File: src/rtl/store_buffer.sv
// store_buffer: store queue between the execute-stage store unit and the
// data-memory write port.
//
// Each offered store is aligned to its 32-bit word: byte strobes are computed
// and the data is replicated across lanes. Stores that are misaligned, or that
// use the illegal size, are rejected with a registered one-cycle pulse.
// Accepted stores enter a Depth-entry FIFO and drain in order over valid/ready.
//
// Optional feature: define STORE_BUFFER_LOAD_CHECK_EN to add a combinational
// load/store word-address conflict check.
//
// Ports:
//   clk_i               clock, all state updates on the rising edge
//   reset_i             synchronous active-high reset
//   store_addr_i        byte address of the offered store
//   store_val_i         store data, right-justified
//   store_size_i        0=byte, 1=half, 2=word, 3=illegal
//   store_valid_i       store request
//   store_ready_o       buffer not full
//   store_misaligned_o  offered store was rejected (one cycle after the offer)
//   mem_wr_addr_o       word address of the head entry (0 when empty)
//   mem_wr_data_o       lane-shifted data of the head entry (0 when empty)
//   mem_wr_strb_o       byte enables of the head entry (0 when empty)
//   mem_wr_valid_o      head entry present
//   mem_wr_ready_i      memory accepts the head entry
//   sb_empty_o          no entries queued
//   sb_count_o          current occupancy
//   load_chk_addr_i     (optional) load address to compare against the queue
//   load_conflict_o     (optional) some queued entry targets the same word
module store_buffer #(
  parameter int unsigned Depth = 4,
  localparam int unsigned PtrW = $clog2(Depth),
  localparam int unsigned CntW = $clog2(Depth + 1)
) (
  input  logic            clk_i,
  input  logic            reset_i,
`ifdef STORE_BUFFER_LOAD_CHECK_EN
  input  logic [31:0]     load_chk_addr_i,
  output logic            load_conflict_o,
`endif
  input  logic [31:0]     store_addr_i,
  input  logic [31:0]     store_val_i,
  input  logic [1:0]      store_size_i,
  input  logic            store_valid_i,
  output logic            store_ready_o,
  output logic            store_misaligned_o,
  output logic [31:0]     mem_wr_addr_o,
  output logic [31:0]     mem_wr_data_o,
  output logic [3:0]      mem_wr_strb_o,
  output logic            mem_wr_valid_o,
  input  logic            mem_wr_ready_i,
  output logic            sb_empty_o,
  output logic [CntW-1:0] sb_count_o
);

  // Entry storage; only the word address is kept.
  logic [29:0] addr_mem_q [Depth];
  logic [31:0] data_mem_q [Depth];
  logic [3:0]  strb_mem_q [Depth];

  logic [PtrW-1:0] wr_ptr_q, wr_ptr_d;
  logic [PtrW-1:0] rd_ptr_q, rd_ptr_d;
  logic [CntW-1:0] count_q, count_d;
  logic            mis_q, mis_d;

  logic        full, empty, accept, enq, deq;
  logic        aligned;
  logic [1:0]  off;
  logic [3:0]  al_strb;
  logic [31:0] al_data;

  // Alignment of the offered store.
  always_comb begin
    off     = store_addr_i[1:0];
    aligned = 1'b0;
    al_strb = 4'b0000;
    al_data = store_val_i;
    unique case (store_size_i)
      2'd0: begin
        aligned = 1'b1;
        al_strb = 4'b0001 << off;
        al_data = {4{store_val_i[7:0]}};
      end
      2'd1: begin
        aligned = ~off[0];
        al_strb = 4'b0011 << off;
        al_data = {2{store_val_i[15:0]}};
      end
      2'd2: begin
        aligned = (off == 2'b00);
        al_strb = 4'b1111;
        al_data = store_val_i;
      end
      default: begin
        aligned = 1'b0;
      end
    endcase
  end

  assign full   = (count_q == CntW'(Depth));
  assign empty  = (count_q == '0);
  // A full buffer never accepts, even if the head drains this cycle.
  assign accept = store_valid_i & ~full;
  assign enq    = accept & aligned;
  assign deq    = ~empty & mem_wr_ready_i;

  always_comb begin
    wr_ptr_d = wr_ptr_q;
    rd_ptr_d = rd_ptr_q;
    count_d  = count_q;
    mis_d    = accept & ~aligned;
    if (enq) wr_ptr_d = wr_ptr_q + PtrW'(1);
    if (deq) rd_ptr_d = rd_ptr_q + PtrW'(1);
    unique case ({enq, deq})
      2'b10:   count_d = count_q + CntW'(1);
      2'b01:   count_d = count_q - CntW'(1);
      default: count_d = count_q;
    endcase
  end

  always_ff @(posedge clk_i) begin
    if (reset_i) begin
      wr_ptr_q <= '0;
      rd_ptr_q <= '0;
      count_q  <= '0;
      mis_q    <= 1'b0;
    end else begin
      wr_ptr_q <= wr_ptr_d;
      rd_ptr_q <= rd_ptr_d;
      count_q  <= count_d;
      mis_q    <= mis_d;
    end
  end

  // Storage needs no reset: every read is masked by the occupancy count.
  always_ff @(posedge clk_i) begin
    if (enq) begin
      addr_mem_q[wr_ptr_q] <= store_addr_i[31:2];
      data_mem_q[wr_ptr_q] <= al_data;
      strb_mem_q[wr_ptr_q] <= al_strb;
    end
  end

  always_comb begin
    mem_wr_addr_o = '0;
    mem_wr_data_o = '0;
    mem_wr_strb_o = '0;
    if (!empty) begin
      mem_wr_addr_o = {addr_mem_q[rd_ptr_q], 2'b00};
      mem_wr_data_o = data_mem_q[rd_ptr_q];
      mem_wr_strb_o = strb_mem_q[rd_ptr_q];
    end
  end

  assign store_ready_o      = ~full;
  assign store_misaligned_o = mis_q;
  assign mem_wr_valid_o     = ~empty;
  assign sb_empty_o         = empty;
  assign sb_count_o         = count_q;

`ifdef STORE_BUFFER_LOAD_CHECK_EN
  logic [PtrW-1:0] rel_slot;

  // A slot is live when its distance from the read pointer is below count.
  always_comb begin
    load_conflict_o = 1'b0;
    rel_slot        = '0;
    for (int unsigned i = 0; i < Depth; i++) begin
      rel_slot = PtrW'(i) - rd_ptr_q;
      if ((CntW'(rel_slot) < count_q) && (addr_mem_q[i] == load_chk_addr_i[31:2])) begin
        load_conflict_o = 1'b1;
      end
    end
  end
`endif

endmodule

File: config.mk
export PLATFORM = ihp-sg13g2
export DESIGN_NAME = store_buffer
export DESIGN_NICKNAME = d
export VERILOG_FILES = /design/src/rtl/store_buffer.sv
export SDC_FILE = /design/constraint.sdc
export NUM_CORES = 1
export LEC_CHECK = 0
export ABC_CLOCK_PERIOD_IN_PS = 1950
export BUFFER_PORTS_ARGS = -buffer_cell sg13g2_buf_2
export CORE_ASPECT_RATIO = 1.2
export CORE_MARGIN = 24
export CORE_UTILIZATION = 30
export DETAILED_ROUTE_END_ITERATION = 7
export GPL_ROUTABILITY_DRIVEN = 1
export GPL_TIMING_DRIVEN = 0
export SETUP_SLACK_MARGIN = 0.4
export SYNTH_ARGS = -nofsm -noshare
export SYNTH_HDL_FRONTEND = slang
export SYNTH_SLANG_ARGS = --single-unit
File: constraint.sdc
create_clock -name clk_i -period 1.95 [get_ports clk_i]
set_input_delay 0.39 -clock clk_i [delete_from_list [all_inputs] [get_ports clk_i]]
set_output_delay 0.39 -clock clk_i [all_outputs]
set_load 0.01 [all_outputs]
File: ihp-sg13g2_excerpts/config.mk
# From ihp-sg13g2/config.mk (excerpt)
# A value set with ?= is a default, which the design's own settings replace.
export DONT_USE_CELLS += \
sg13g2_lgcp_1 \
sg13g2_sighold \
sg13g2_slgcp_1 \
sg13g2_dfrbp_2
export IO_PLACER_V ?= Metal2
export IO_PLACER_H ?= Metal3
export CORE_MARGIN ?= 17.5
export PLACE_DENSITY ?= 0.65
export MIN_ROUTING_LAYER    ?= Metal2
export MAX_ROUTING_LAYER    ?= Metal5
File: ihp-sg13g2_excerpts/tech.lef
# From ihp-sg13g2/lef/sg13g2_tech.lef (excerpt)
LAYER Metal1
  TYPE ROUTING ;
  DIRECTION HORIZONTAL ;
  PITCH 0.42 ;
  WIDTH 0.16 ;
END Metal1
LAYER Metal2
  TYPE ROUTING ;
  DIRECTION VERTICAL ;
  PITCH 0.48 ;
  WIDTH 0.20 ;
END Metal2
LAYER Metal3
  TYPE ROUTING ;
  DIRECTION HORIZONTAL ;
  PITCH 0.42 ;
  WIDTH 0.20 ;
END Metal3
LAYER Metal4
  TYPE ROUTING ;
  DIRECTION VERTICAL ;
  PITCH 0.48 ;
  WIDTH 0.20 ;
END Metal4
LAYER Metal5
  TYPE ROUTING ;
  DIRECTION HORIZONTAL ;
  PITCH 0.42 ;
  WIDTH 0.20 ;
END Metal5
# From ihp-sg13g2/lef/sg13g2_stdcell.lef (excerpt)
SITE CoreSite
  CLASS CORE ;
  SIZE 0.48 BY 3.78 ;
END CoreSite
File: ihp-sg13g2_excerpts/setRC.tcl
# From ihp-sg13g2/setRC.tcl (excerpt)
# kohm/um and pF/um, for estimates until the routed wires are extracted.
set_layer_rc -layer Metal2 -resistance 2.53519E-03 -capacitance 1.69121E-04
set_layer_rc -layer Metal3 -resistance 1.54329E-03 -capacitance 1.82832E-04
set_layer_rc -layer Metal4 -resistance 6.31424E-04 -capacitance 1.66454E-04
set_layer_rc -layer Metal5 -resistance 6.84051E-04 -capacitance 8.57431E-05
set_wire_rc -signal -resistance 2.07259E-03 -capacitance 1.73072E-04
set_wire_rc -clock -resistance 2.48603E-03 -capacitance 1.44812E-04
File: ihp-sg13g2_excerpts/cells.lib
/* Parts of the Liberty data used for synthesis and timing (excerpt, values as in the source).
   Cells: for some kinds of gate, the type with the most instances after synthesis of the first run.
   Some cells of the worst setup path after synthesis of the first run are included. Some of that
   path's arcs have their delay table, in full. Of an arc's conditions, only those that set its
   delay on the path are kept. Other cells, attributes and tables are omitted. */
/* ihp-sg13g2/lib/sg13g2_stdcell_typ_1p20V_25C.lib */
library (sg13g2_stdcell_typ_1p20V_25C) {
  delay_model : table_lookup;
  capacitive_load_unit (1,pf);
  leakage_power_unit : "1pW";
  time_unit : "1ns";
  voltage_unit : "1V";
  nom_temperature : 25;
  nom_voltage : 1.2;
  operating_conditions (sg13g2_stdcell_typ_1p20V_25C) {
    process : 1;
    temperature : 25;
    voltage : 1.2;
  }
  lu_table_template (TIMING_DELAY_7x7ds1) {
    variable_1 : input_net_transition;
    variable_2 : total_output_net_capacitance;
  }
  cell (sg13g2_and2_1) {
    area : 9.072;
    cell_leakage_power : 137.61;
    pin (X) {
      direction : "output";
      function : "(A*B)";
    }
    pin (A) {
      direction : "input";
      capacitance : 0.00254256;
    }
    pin (B) {
      direction : "input";
      capacitance : 0.00253612;
    }
  }
  cell (sg13g2_buf_2) {
    area : 9.072;
    pin (X) {
      direction : "output";
      function : "A";
      timing () {
        related_pin : "A";
        timing_sense : positive_unate;
        timing_type : combinational;
        cell_rise (TIMING_DELAY_7x7ds1) {
          index_1 ("0.0186, 0.0966, 0.174, 0.3294, 0.6408, 1.263, 2.5074");
          index_2 ("0.001, 0.0468, 0.078, 0.1296, 0.216, 0.36, 0.6");
          values ( \
            "0.0560683, 0.126202, 0.169967, 0.241918, 0.362315, 0.562233, 0.895548", \
            "0.0935084, 0.164723, 0.20844, 0.280341, 0.400506, 0.601202, 0.934418", \
            "0.117733, 0.190429, 0.234213, 0.306203, 0.42641, 0.626761, 0.960431", \
            "0.152792, 0.229717, 0.272788, 0.344359, 0.46425, 0.664215, 0.997503", \
            "0.200937, 0.287749, 0.330368, 0.401223, 0.520785, 0.719891, 1.05289", \
            "0.26609, 0.368462, 0.411913, 0.48229, 0.601108, 0.800279, 1.13212", \
            "0.354724, 0.48041, 0.528316, 0.600564, 0.719995, 0.917843, 1.24889" \
          );
        }
      }
    }
    pin (A) {
      direction : "input";
      capacitance : 0.00261926;
    }
  }
  cell (sg13g2_dfrbpq_1) {
    area : 48.9888;
    cell_leakage_power : 510.516;
    pin (Q) {
      direction : "output";
      function : "IQ";
    }
    pin (CLK) {
      direction : "input";
      capacitance : 0.00276968;
    }
    pin (D) {
      direction : "input";
      capacitance : 0.00141962;
    }
    pin (RESET_B) {
      direction : "input";
      capacitance : 0.00508666;
    }
    ff (IQ,IQN) {
      clear : "RESET_B'";
      clocked_on : "CLK";
      next_state : "D";
    }
  }
  cell (sg13g2_mux2_1) {
    area : 18.144;
    cell_leakage_power : 246.339;
    pin (X) {
      direction : "output";
      function : "(!S*A0)+(S*A1)";
      timing () {
        related_pin : "S";
        timing_sense : negative_unate;
        timing_type : combinational;
        when : "(A0 * !A1)";
        cell_rise (TIMING_DELAY_7x7ds1) {
          index_1 ("0.0186, 0.0966, 0.174, 0.3294, 0.6408, 1.263, 2.5074");
          index_2 ("0.001, 0.0234, 0.039, 0.0648, 0.108, 0.18, 0.3");
          values ( \
            "0.115562, 0.184804, 0.228487, 0.300162, 0.420002, 0.619189, 0.950864", \
            "0.148863, 0.218209, 0.261906, 0.333675, 0.453421, 0.652689, 0.984593", \
            "0.169573, 0.238893, 0.282511, 0.354227, 0.473924, 0.673092, 1.00505", \
            "0.198968, 0.268352, 0.312032, 0.383808, 0.503451, 0.702602, 1.03451", \
            "0.239616, 0.309238, 0.352924, 0.424786, 0.544443, 0.743686, 1.07545", \
            "0.291374, 0.361519, 0.405289, 0.477068, 0.596893, 0.796155, 1.12786", \
            "0.354329, 0.426147, 0.46997, 0.541779, 0.661602, 0.861093, 1.19323" \
          );
        }
      }
    }
    pin (A0) {
      direction : "input";
      capacitance : 0.00278055;
    }
    pin (A1) {
      direction : "input";
      capacitance : 0.00288461;
    }
    pin (S) {
      direction : "input";
      capacitance : 0.00505031;
    }
  }
  cell (sg13g2_nand3_1) {
    area : 9.072;
    pin (Y) {
      direction : "output";
      function : "!(A*B*C)";
      timing () {
        related_pin : "C";
        timing_sense : negative_unate;
        timing_type : combinational;
        cell_fall (TIMING_DELAY_7x7ds1) {
          index_1 ("0.0186, 0.0966, 0.174, 0.3294, 0.6408, 1.263, 2.5074");
          index_2 ("0.001, 0.0234, 0.039, 0.0648, 0.108, 0.18, 0.3");
          values ( \
            "0.0571511, 0.192513, 0.285443, 0.439264, 0.696317, 1.12471, 1.839", \
            "0.0828929, 0.223763, 0.317191, 0.471129, 0.728545, 1.15743, 1.87152", \
            "0.099889, 0.250183, 0.344842, 0.499122, 0.756678, 1.18554, 1.8998", \
            "0.123249, 0.295429, 0.395541, 0.55316, 0.811579, 1.24064, 1.95658", \
            "0.153729, 0.37037, 0.482429, 0.65214, 0.919915, 1.35218, 2.06685", \
            "0.191117, 0.4857, 0.621321, 0.817591, 1.11162, 1.56554, 2.29138", \
            "0.248953, 0.650458, 0.832689, 1.07665, 1.42319, 1.93123, 2.70611" \
          );
        }
      }
    }
    pin (A) {
      direction : "input";
      capacitance : 0.00287977;
    }
    pin (B) {
      direction : "input";
      capacitance : 0.00300949;
    }
    pin (C) {
      direction : "input";
      capacitance : 0.00297917;
    }
  }
}
# Yosys cells after proc, flatten, opt, wreduce, memory -nomap -nowiden
# Memory sizes are Yosys's and may differ from the RTL's. A register that Yosys moved wholly into a read port is not among the register bits.
# Cells that the tools add are included.
[totals]
reg_bits = 8
mem_bits_rw = 264
output_inout_bits = 75
n_memories = 3
[mem_list]
columns = ["memory", "depth", "word_bits", "read_ports", "rd_clocked_by_memory_dff", "wr", "line_no", "rtl"]
rows = [
  ["data_mem_q", 4, 32, 1, 1, 1, "58", "logic [31:0] data_mem_q [Depth];"],
  ["addr_mem_q", 4, 30, 1, 1, 1, "57", "logic [29:0] addr_mem_q [Depth];"],
  ["strb_mem_q", 4, 4, 1, 1, 1, "59", "logic [3:0] strb_mem_q [Depth];"],
]
[op_classes]
addsub = 4
n_eq_ne = 5
shifts = 2
n_mux = 15
bitwise = 8
reduce_logical = 4
[ops]
columns = ["op", "n"]
rows = [
  ["$mux W32", 2],
  ["$pmux W32 S2", 1],
  ["$mux W2", 6],
  ["$pmux W4 S3", 1],
  ["$pmux W3 S2", 1],
  ["$add A2 B1 Y2 const B", 2],
  ["$and A1 B1 Y1", 4],
  ["$eq A2 B1 Y1 const B", 2],
  ["$eq A2 B2 Y1 const B", 2],
  ["$logic_not A2 Y1", 2],
  ["$mux W4", 1],
  ["$not A1 Y1", 4],
  ["$shl A1 B2 Y4 const A", 1],
  ["$shl A2 B2 Y4 const A", 1],
  ["$add A3 B1 Y3 const B", 1],
  ["$eq A3 B3 Y1 const B", 1],
  ["$logic_not A3 Y1", 1],
  ["$pmux W1 S3", 1],
  ["$sub A3 B1 Y3 const B", 1],
  ["$mux W1", 2],
  ["$reduce_bool A2 Y1", 1],
]

# Logic depth before layout (Yosys ltp)
# Gate-level depths: netlist of the first run.
[logic_depth]
ltp_word = 6
depth_mapped = 9
depth_no_buf = 5

# Worst setup path before layout of the first run
# No wires, ideal clock.
[synth_timing]
kind = "input to register"
startpoint = "in store_size_i[0]"
endpoint = "mem addr_mem_q[3][0]"
setup_time_ps = 118
t_arrival_ps = 1376
required_time_ps = 1832
slack_ps = 457
cell_stages = 9
path_cell_list = "buf_4 or3_1 a221oi_1 buf_2 nand3_1 buf_4 buf_16 buf_8 mux2_1"
[synth_via]
elab_chain_cells = 5
word_cells_on_any_way = 7
cone_classes = "2 x eq/ne; 3 x mux; 1 x bitwise; 1 x reduce/logical"
[synth_rtl]
columns = ["element", "line_no", "rtl"]
rows = [
  ["start: declaration", "43", "input logic [1:0] store_size_i,"],
  ["$eq A2 B2 Y1, or another cell as far along", "78", "unique case (store_size_i)"],
  ["$pmux W1 S3 (*)", "78", ""],
  ["$and A1 B1 Y1 (*)", "104", "assign enq = accept & aligned;"],
  ["$mux W1 (*)", "137", "if (enq) begin"],
  ["$mux W1 (implied by the code) (*)", "138", "addr_mem_q[wr_ptr_q] <= store_addr_i[31:2];"],
  ["end: declaration", "57", ""],
]
# Every way passes the cells marked *; elsewhere a longest branch is shown, timed or not.

# Final worst setup path of the first run
[layout_timing]
startpoint = "reg count_q[1], in the netlist sb_count_o[1]"
endpoint = "out sb_empty_o"
[layout_via]
elab_chain_cells = 1
[layout_rtl]
columns = ["element", "line_no", "rtl"]
rows = [
  ["start: declaration", "63", "logic [CntW-1:0] count_q, count_d;"],
  ["start signal: assignment", "130", "count_q <= count_d;"],
  ["$logic_not A3 Y1", "101", "assign empty = (count_q == '0);"],
  ["end: declaration", "52", "output logic sb_empty_o,"],
]
# Every way passes these cells.

# Cells and area after synthesis of the first run, for the excerpt's cell types
[synth_cells_by_type]
columns = ["cell_type", "n", "total_area_um2"]
rows = [
  ["mux2_1", 281, 5098.5],
  ["dfrbpq_1", 274, 13422.9],
  ["and2_1", 67, 607.8],
  ["buf_2", 7, 63.5],
  ["nand3_1", 6, 54.4],
  ["types not in the excerpt (24)", 219, 4543.3],
  ["all cells", 854, 23790.4],
]

# Slew, load and delay along the worst setup path after synthesis of the first run
# No wires, ideal clock.
[synth_path_start]
kind = "input to register"
port_arrival_ns = 0.3900
[synth_path_arcs]
columns = ["cell_type", "pins", "edges", "in_slew_ns", "load_cap_pF", "cell_delay_ns"]
rows = [
  ["buf_4", "A -> X", "fall -> fall", 0.0000, 0.0157, 0.0637],
  ["or3_1", "A -> X", "fall -> fall", 0.0265, 0.0088, 0.1619],
  ["a221oi_1", "B2 -> Y", "fall -> rise", 0.0516, 0.0027, 0.1344],
  ["buf_2", "A -> X", "rise -> rise", 0.1045, 0.0290, 0.1397],
  ["nand3_1", "C -> Y", "rise -> fall", 0.0714, 0.0036, 0.0904],
  ["buf_4", "A -> X", "fall -> fall", 0.0606, 0.0238, 0.0986],
  ["buf_16", "A -> X", "fall -> fall", 0.0343, 0.0887, 0.0862],
  ["buf_8", "A -> X", "fall -> fall", 0.0328, 0.0500, 0.0871],
  ["mux2_1", "S -> X", "fall -> rise", 0.0345, 0.0014, 0.1236],
]
[synth_capture]
t_arrival_ns = 1.3756
required_time_ns = 1.8322
slack_ns = 0.4565

==> results of run 1 <==
-- path summary, 6_finish.rpt --
kind | startpoint | endpoint | slack [ns] | cells past startpoint
max | sb_count_o[1] | sb_empty_o | 0.21 | 12
min | reset_i | store_misaligned_o | 0.27 | 2
max reg2reg | sb_count_o[1] | data_mem_q[3][12] | 0.45 | 12
min reg2reg | data_mem_q[2][11] | data_mem_q[2][11] | 0.31 | 1
-- worst max-delay path: stages (launching register included) --
cell      delay [ns]
dfrbpq_2        0.19
buf_8           0.08
nor3_2          0.12
buf_1           0.11
buf_1           0.06
buf_1           0.06
buf_1           0.06
buf_1           0.06
buf_1           0.06
buf_1           0.06
buf_1           0.06
buf_2           0.08
buf_8           0.08
-- sequential cells by signal, summed over array words and instances (netlist names), named ones only --
name,cells
addr_mem_q,120
data_mem_q,128
rd_ptr_q,2
sb_count_o,3
store_misaligned_o,1
strb_mem_q,16
wr_ptr_q,2
-- per-layer routing --
metal / up-vias / GRT usage, % / routed length (um)
Metal3: 71 / 10.9 / 25100
Metal4: 0 / 0 / 307
Metal2: 3674 / 13.0 / 24200
Metal1: 4226 / - / -
Metal5: - / 0 / 0
-- layout by cell type (no fill, tap or decap), types with 8 or more instances in the layout --
master / instances
mux2_1: 281
tiehi: 274
dfrbpq_1: 270
buf_2: 131
buf_16: 103
mux4_1: 66
and2_1: 58
buf_8: 56
buf_1: 48
buf_4: 19
a21oi_1: 15
o21ai_1: 12
nand2_1: 11
nor2_1: 9
and2_2: 9
nor2b_1: 8
-- timing repair --
item,in CTS,in global routing
pin swaps,25,29
endpoints found under the setup margin,296,230
setup buffers,26,19
gates resized for setup,188,92
-- Yosys cell counts (all sizes together), types with 3 or more instances --
library cell  count
nand3             6
mux2            281
nor2b             8
o21ai            12
buf              76
nand2b            3
nand2            11
a21oi            15
mux4             66
dfrbpq          274
and2             67
nor3              3
inv               7
nor2              9
a21o              3
-- final cells by class --
cell class / count / area [um^2]
Buffer: 76 / 1920
Timing Repair Buffer: 231 / 3620
Tie cell: 276 / 2000
Sequential cell: 274 / 13400
Fill cell: 4448 / 45400
Clock buffer: 50 / 2270
Multi-Input combinational cell: 495 / 9000
Inverter: 7 / 43.5
-- logic make-up after synthesis --
kind of cell,Yosys count,share of synthesized area (%)
compound gates,31,1.25
buf+inv,83,5.82
other cells,2,0.0610
simple gates,113,4.20
mux,347,32.0
flops,274,56.4
xor+xnor,4,0.244
-- power by group through the flow --
stage               sequential (mW)  clock, mW  combinational, mW
floorplan                      9.69          0               1.53
global placement               9.81          0               1.95
detailed placement             9.85          0               2.02
CTS                            9.80       5.58               2.27
global route                   9.89       5.81               2.62
finish                         9.79       5.52               2.43
==> out/results.ini, run 1 <==
[drt]
route.detailed.drc=0
finalWirelength_um=49600
vias=7971
drt_iter0_drc=294
ant_nets=0
drt-vias-per-instance=5.66
firstDrtPassIters=4
wl_per_cell_um=35.2

[pwr]
ir_drop_uv=12300
p_clk_share_pct=31.1
pwr-share-comb_pct=13.7
switchingPower_mw=3.02
power_mw=17.7
powerDensity_nw_per_um2=550
p_sw_share_pct=17.0
leakage_nw=3140
seqPwrFrac_pct=55.2
p_int_mw=14.7

[place]
dp_cells=1314
gp_congestion=0.544
dp_hpwl_um=37400
place_area_um2=27400
port_buffers=131
pre_cts_ws_ns=-0.563

[timing]
slew_headroom_pct=85.7
finClkSkew_ns=0.00457
setup-violations-final=0
setup_slack_ns=0.215
fin_setup_tns_ns=0
drv_fanout=0
hold_violations=0
hold_slack_ns=0.272
max_freq_mhz=576
rsz0062_at_grt=true
final-max-slew-violation-count=0
fin_crit_sh_pct=89.0
max_slew.worst_pin.slew_ns=0.358
fin_crit_ns=1.74

[clock_network]
clkSlewWorstSetupHoldPaths_ns=0.02
clock_sinks=274
numCtsBuffers=44
cts_max_level=3
root_buffer=buf_16
clk_latency_ns=0.27
cts_buffer_depth=3
cts_hold_buf=0
cts_tree=done

[finish]
drive_gt1_share_pct=23.1
nets=1475
finish.utilization_pct=41.6
post-route-cell-area_um2=32300
syn_to_final_growth_pct=35.7
layout.cells.non_filler=1409
insertedDiodeCount=0

[synth]
netlist_area_um2=23800
synth.area.top_cells=dfrbpq_1 (56%), mux2_1 (21%), mux4_1 (11%), buf_16 (3.2%), and2_1 (2.6%)
synth_warnings=1
synth.distinct_cells=29
avgSynthCellArea_um2=27.9
synth_top_area_share_pct=56.4
seq_area_frac_synth_pct=56.4
synth_cells=854
synth_area_leader_cell=dfrbpq_1
synth-seq-cells=274
synthFlopType=dfrbpq_1

[floorplan]
fp-row-count=80
die_y_um=356
core-area_um2=77700
dieArea_um2=109000
ioPinCount=145
start_util_pct=30.6
die_w_um=305
n_tap_cell=0

[worst_setup_path]
path_max_fanout=5
critical_path_required_ns=1.56
critPathLaunchType=flip-flop
worstSetupPathType=flip-flop to primary output
end_kind=primary output
worstPathArrival_ns=1.35

[grt]
grt_max_degree=9
grt-ovfl-total=0
antenna_found_initial=0
grt_first_pass_wirelength_um=71800
grt_pass1_vias=8959
grt_usage_pct=5.93

[flow_run]
maxCapViolCount=0

[outcome]
status=finished clean

[worst_hold_path]
hold_class=input port to flip-flop

Note: power is estimated with default switching activity, not from simulation.
==> run 2, diff against run 1 <==
--- a/config.mk
+++ b/config.mk
@@ -13,7 +13,7 @@
 export DETAILED_ROUTE_END_ITERATION = 7
 export GPL_ROUTABILITY_DRIVEN = 1
 export GPL_TIMING_DRIVEN = 0
-export SETUP_SLACK_MARGIN = 0.4
+export SETUP_SLACK_MARGIN = 0.2
 export SYNTH_ARGS = -nofsm -noshare
 export SYNTH_HDL_FRONTEND = slang
 export SYNTH_SLANG_ARGS = --single-unit
==> run 2 against run 1 <==
  * Largest cell class unchanged
  * Non-clock buffer count decreased by 12
  * Critical endpoint unchanged
  * Critical path type unchanged
  * Highest routed layer unchanged
  * Cell area decreased by 4.4%
  * Die area unchanged
  * Power decreased by 1.3%
  * Clock skew increased by 0.00057 ns
  * Critical path depth unchanged
  * Clock power about the same
  * Wire length decreased by 0.88%
==> out/results.ini, run 2 (synthesized netlist as in run 1, its figures left out) <==
[floorplan]
die_y_um=356  ; unchanged
core-area_um2=77700  ; unchanged
n_tap_cell=0  ; unchanged
die_w_um=305  ; unchanged
fp-row-count=80  ; unchanged
ioPinCount=145  ; unchanged
start_util_pct=30.6  ; unchanged
dieArea_um2=109000  ; unchanged

[finish]
drive_gt1_share_pct=20.2  ; -3.0 points
insertedDiodeCount=0  ; unchanged
final_cell_mix=mux2_1 (281), tiehi (274), dfrbpq_1 (272)
layout_commonest_cell=mux2_1
largest-register=data_mem_q
syn_to_final_growth_pct=29.8
n_fill_cell=4550  ; +2.3%
multiInputGateArea_um2=8980  ; -0.16%
largest_reg_flops=128  ; unchanged
regArea_um2=13400  ; about the same
reg.largest.list=data_mem_q x128, addr_mem_q x120, strb_mem_q x16
nets=1463  ; -0.81%

[worst_setup_path]
critical_path_required_ns=1.56  ; about the same
path_max_fanout=4  ; -1
worstSetupPathType=flip-flop to primary output
worstPathArrival_ns=1.36  ; about the same
crit_chain=buf_8 > nor3_2 > buf_1 > buf_1 > buf_1 > buf_1 > buf_1 > buf_1 > buf_1 > buf_1 > buf_2 > buf_8
slowest_delay_ns=0.19  ; about the same
critPathLaunchType=flip-flop
end_kind=primary output
path_common_cell=buf_1
crit_slowest_cell=dfrbpq_2

[clock_network]
clkSlewWorstSetupHoldPaths_ns=0.02  ; about the same
numCtsBuffers=44  ; unchanged
cts_tree=done
cts_max_level=3  ; unchanged
cts_hold_buf=0  ; unchanged
clock_sinks=274  ; unchanged
root_buffer=buf_16
cts_buffer_depth=3  ; unchanged
clk_latency_ns=0.27  ; about the same

[pwr]
powerDensity_nw_per_um2=567  ; +3.2%
leakage_nw=3180  ; +1.3%
ir_drop_uv=7160  ; -42%
power_mw=17.5  ; -1.3%

[timing]
max_freq_mhz=572  ; -0.68%
fin_crit_ns=1.75  ; +0.0119 ns
hold_violations=0  ; unchanged
slew_headroom_pct=85.0  ; -0.70 points
finClkSkew_ns=0.00515  ; +0.000572 ns
setup_slack_ns=0.203  ; -0.0119 ns
drv_fanout=0  ; unchanged
rsz0062_at_grt=true
setup-violations-final=0  ; unchanged
final-max-slew-violation-count=0  ; unchanged
max_slew.worst_pin.slew_ns=0.375  ; +0.0175 ns
fin_crit_sh_pct=89.6  ; +0.61 points
fin_setup_tns_ns=0  ; unchanged

[drt]
drt-vias-per-instance=5.67  ; +0.21%
vias=7920  ; -0.64%
route.detailed.drc=0  ; unchanged
finalWirelength_um=49200  ; -0.88%
firstDrtPassIters=4  ; unchanged
wl_metal2_um=23400  ; -3.3%
routed-wl-metal4_um=566  ; +84%
ant_nets=0  ; unchanged
wl_metal3_um=25200  ; +0.42%
wl_per_cell_um=35.2  ; about the same
drt_iter0_drc=284  ; -3.4%

[place]
gp_congestion=0.544  ; unchanged
dp_hpwl_um=37400  ; unchanged
pre_cts_ws_ns=-0.563  ; unchanged
port_buffers=131  ; unchanged

[flow_run]
maxCapViolCount=0  ; unchanged

[grt]
grt_max_degree=9  ; unchanged
grt-ovfl-total=0  ; unchanged
grt_pass1_vias=8888  ; -0.79%
antenna_found_initial=0  ; unchanged
grt_first_pass_wirelength_um=71100  ; -0.89%
grt_usage_pct=5.89  ; -0.042 points

[worst_hold_path]
hold_class=input port to flip-flop

[outcome]
status=finished clean

==> run 2: cell count changes in the layout (fill, tap and decap cells not counted), sizes merged <==
cell  change
buf      -12
==> run 2: area by class of cell <==
class | count | share of cell area [%]
flip-flops and latches | 274 | 43.5
multi-input cells | 495 | 29.1
clock buffers | 50 | 7.35
repair buffers | 219 | 7.99
tie cells | 276 | 6.49
inverters | 7 | 0.141
plain buffers | 76 | 5.44
==> run 2: where the power goes <==
group / switching, mW / internal, mW / total (mW)
Clock: 1.79 / 3.73 / 5.52
Sequential: 0.424 / 9.36 / 9.79
Combinational: 0.766 / 1.44 / 2.20
Total: 2.98 / 14.5 / 17.5
==> run 2: final timing paths <==
kind,cells after the start,from,to,slack (ns)
max,12,sb_count_o[1],sb_empty_o,0.20
min,2,reset_i,store_misaligned_o,0.27
max reg2reg,11,sb_count_o[1],addr_mem_q[1][29],0.29
min reg2reg,1,addr_mem_q[1][20],addr_mem_q[1][20],0.31
==> run 2: repair_timing <==
item	CTS	global route
setup buffers	13	20
resized for setup	98	58
pin swaps	1	4
setup endpoints to repair	188	152
gates cloned	0	0
==> run 2: per-layer routing <==
metal | vias up | share of wire [%] | global-route usage, %
Metal5 | - | 0 | 0
Metal4 | 0 | 1.2 | 0.0195
Metal3 | 80 | 51 | 10.9
Metal2 | 3639 | 48 | 12.7
Metal1 | 4201 | - | -
==> run 2: metrics by stage <==
step	hold slack, ns	instance area [um^2]	std cells	utilization [%]
2_1_floorplan	0.299	25800	1128	-
3_3_place_gp	0.308	27000	1259	34.7
3_5_place_dp	0.310	27400	1314	35.2
4_1_cts	0.241	30200	1377	38.9
5_1_grt	0.245	30900	1397	39.8
6_report	0.266	30900	1397	39.8
==> run 2: worst max-delay path, delay by kind of cell, from the launching register on <==
family / cells / cell delay [ns]
buf+inv: 11 / 0.77
simple gates: 1 / 0.13
flops: 1 / 0.19
==> run 3, diff against run 2 <==
--- a/config.mk
+++ b/config.mk
@@ -7,12 +7,15 @@
 export LEC_CHECK = 0
 export ABC_CLOCK_PERIOD_IN_PS = 1950
 export BUFFER_PORTS_ARGS = -buffer_cell sg13g2_buf_2
+export CELL_PAD_IN_SITES_DETAIL_PLACEMENT = 0
+export CELL_PAD_IN_SITES_GLOBAL_PLACEMENT = 2
 export CORE_ASPECT_RATIO = 1.2
 export CORE_MARGIN = 24
 export CORE_UTILIZATION = 30
 export DETAILED_ROUTE_END_ITERATION = 7
 export GPL_ROUTABILITY_DRIVEN = 1
 export GPL_TIMING_DRIVEN = 0
+export PLACE_DENSITY_LB_ADDON = 0.1
 export SETUP_SLACK_MARGIN = 0.2
 export SYNTH_ARGS = -nofsm -noshare
 export SYNTH_HDL_FRONTEND = slang
==> run 3 against run 2 <==
  * Worst hold slack improved by 0.028 ns
  * Final cell count fell by 0.57%
  * Sequential share of layout area barely moved
  * Combinational power barely moved
  * Cell area barely moved
  * Sequential cell count did not move
  * Register-to-register slack improved by 0.06 ns
  * Die area did not move
  * Non-clock buffer count fell by 8
  * Clock skew rose by 0.0029 ns
  * Critical endpoint is now mem_wr_data_o[16]
==> out/results.ini, run 3 (synthesized netlist as in run 1, its figures left out) <==
[clock_network]
root_buffer=buf_16
clock_sinks=274  ; unchanged
clkSlewWorstSetupHoldPaths_ns=0.03  ; about the same
numCtsBuffers=44  ; unchanged
cts_hold_buf=0  ; unchanged
clk_latency_ns=0.27  ; about the same
cts_tree=done
cts_max_level=3  ; unchanged
cts_buffer_depth=3  ; unchanged

[place]
dp_cells=1314  ; unchanged
pre_cts_ws_ns=-0.684  ; -0.121 ns
dp_hpwl_um=38600  ; +3.2%
gp_congestion=0.517  ; -4.9%
port_buffers=131  ; unchanged
place_area_um2=27400  ; unchanged

[timing]
setup-violations-final=0  ; unchanged
rsz0062_at_grt=true
fin_crit_sh_pct=85.1  ; -4.5 points
max_slew.worst_pin.slew_ns=0.392  ; +0.0171 ns
finClkSkew_ns=0.00805  ; +0.00290 ns
max_freq_mhz=603  ; +5.3%
hold_violations=0  ; unchanged
final-max-slew-violation-count=0  ; unchanged
fin_crit_ns=1.66  ; -0.0873 ns
setup_slack_ns=0.290  ; +0.0873 ns
slew_headroom_pct=84.3  ; -0.68 points
drv_fanout=0  ; unchanged

[pwr]
leakage_nw=3170  ; -0.45%
ir_drop_uv=4630  ; -35%
powerDensity_nw_per_um2=567  ; about the same

[finish]
nets=1455  ; -0.55%
layout.cells.non_filler=1389  ; -0.57%
final_cell_mix=mux2_1 (281), tiehi (274), dfrbpq_1 (272)
layout_commonest_cell=mux2_1
syn_to_final_growth_pct=29.9  ; about the same
largest_reg_flops=128  ; unchanged
insertedDiodeCount=0  ; unchanged
post-route-cell-area_um2=30900  ; about the same
reg.largest.list=data_mem_q x128, addr_mem_q x120, strb_mem_q x16
drive_gt1_share_pct=20.9  ; +0.69 points
largest-register=data_mem_q

[worst_setup_path]
worstSetupPathType=flip-flop to primary output
r2r-start=sb_count_o[1]
crit_slowest_cell=mux4_1
end_kind=primary output
path_max_fanout=8  ; +4
crit_chain=buf_2 > buf_2 > buf_8 > mux4_1 > and2_1 > buf_2
path_common_cell=buf_2
critPathLaunchType=flip-flop
slowest_delay_ns=0.28  ; +0.09 ns
worstPathArrival_ns=1.27  ; -0.09 ns
critical_path_required_ns=1.56  ; about the same

[floorplan]
n_tap_cell=0  ; unchanged
die_y_um=356  ; unchanged
start_util_pct=30.6  ; unchanged
core-area_um2=77700  ; unchanged
ioPinCount=145  ; unchanged
dieArea_um2=109000  ; unchanged
fp-row-count=80  ; unchanged
die_w_um=305  ; unchanged

[drt]
drt_iter0_drc=222  ; -22%
route.detailed.drc=0  ; unchanged
finalWirelength_um=51300  ; +4.3%
ant_nets=0  ; unchanged
wl_per_cell_um=36.9  ; +4.9%
drt-vias-per-instance=5.55  ; -2.2%
firstDrtPassIters=4  ; unchanged
vias=7705  ; -2.7%

[worst_hold_path]
hold_class=input port to flip-flop
worstHoldStart=reset_i

[outcome]
status=finished clean

[grt]
grt_first_pass_wirelength_um=73400  ; +3.2%
grt_usage_pct=6.17  ; +0.29 points
grt_max_degree=9  ; unchanged
grt_pass1_vias=8867  ; -0.24%
grt-ovfl-total=0  ; unchanged
antenna_found_initial=0  ; unchanged

[flow_run]
maxCapViolCount=0  ; unchanged

[run 3: cell count changes in the layout (fill, tap and decap cells not counted), moves of 2 or more]
cell    previous run  this run
buf_8             32        26
buf_1             70        56
buf_2            138       144
buf_16            77        81
buf_4             28        30
[run 3: metrics by stage]
step	power, mW	util (%)	hold slack [ns]	TNS (ns)
floorplan	11.2	-	0.299	0
global placement	11.8	34.7	0.308	-0.00417
detailed placement	11.9	35.2	0.309	-82.19
CTS	17.6	39.0	0.253	0
global route	18.2	39.8	0.260	0
finish	17.5	39.8	0.293	0
[run 3: final timing paths]
check,slack (ns),cells after the start,to
max,0.29,6,mem_wr_data_o[16]
min,0.29,2,wr_ptr_q[1]
max reg2reg,0.35,10,data_mem_q[3][15]
min reg2reg,0.31,1,addr_mem_q[1][24]
[run 3: report_power, final]
part / internal (mW) / switching [mW]
logic: 1.45 / 0.754
registers: 9.36 / 0.410
clock network: 3.73 / 1.81
total: 14.5 / 2.98
[run 3: critical path: cells and delay by family, from the launching register on]
kind                   cells  cell delay, ns
buffers and inverters      4            0.46
multiplexers               1            0.28
flip-flops                 1            0.17
AND/OR/NAND/NOR            1            0.10
[run 3: metal layers]
metal   vias up  GRT usage, %  wire, um
Metal1     4183             -         -
Metal2     3508          13.8     25900
Metal3       14          11.1     25300
Metal4        0        0.0352       115
Metal5        -             0         0
[run 3: area by class of cell]
class | instances | area (um^2)
multi-input combinational | 495 | 8980
inverter | 7 | 43.5
tie | 276 | 2000
fill | 4616 | 46800
sequential | 274 | 13400
timing repair buffer | 211 | 2460
buffer | 76 | 1710
clock buffer | 50 | 2270
[run 3: what timing repair did]
action	CTS	global route
gates resized for setup	120	48
setup endpoints to repair	207	158
setup buffers	6	19
pin swaps	1	8
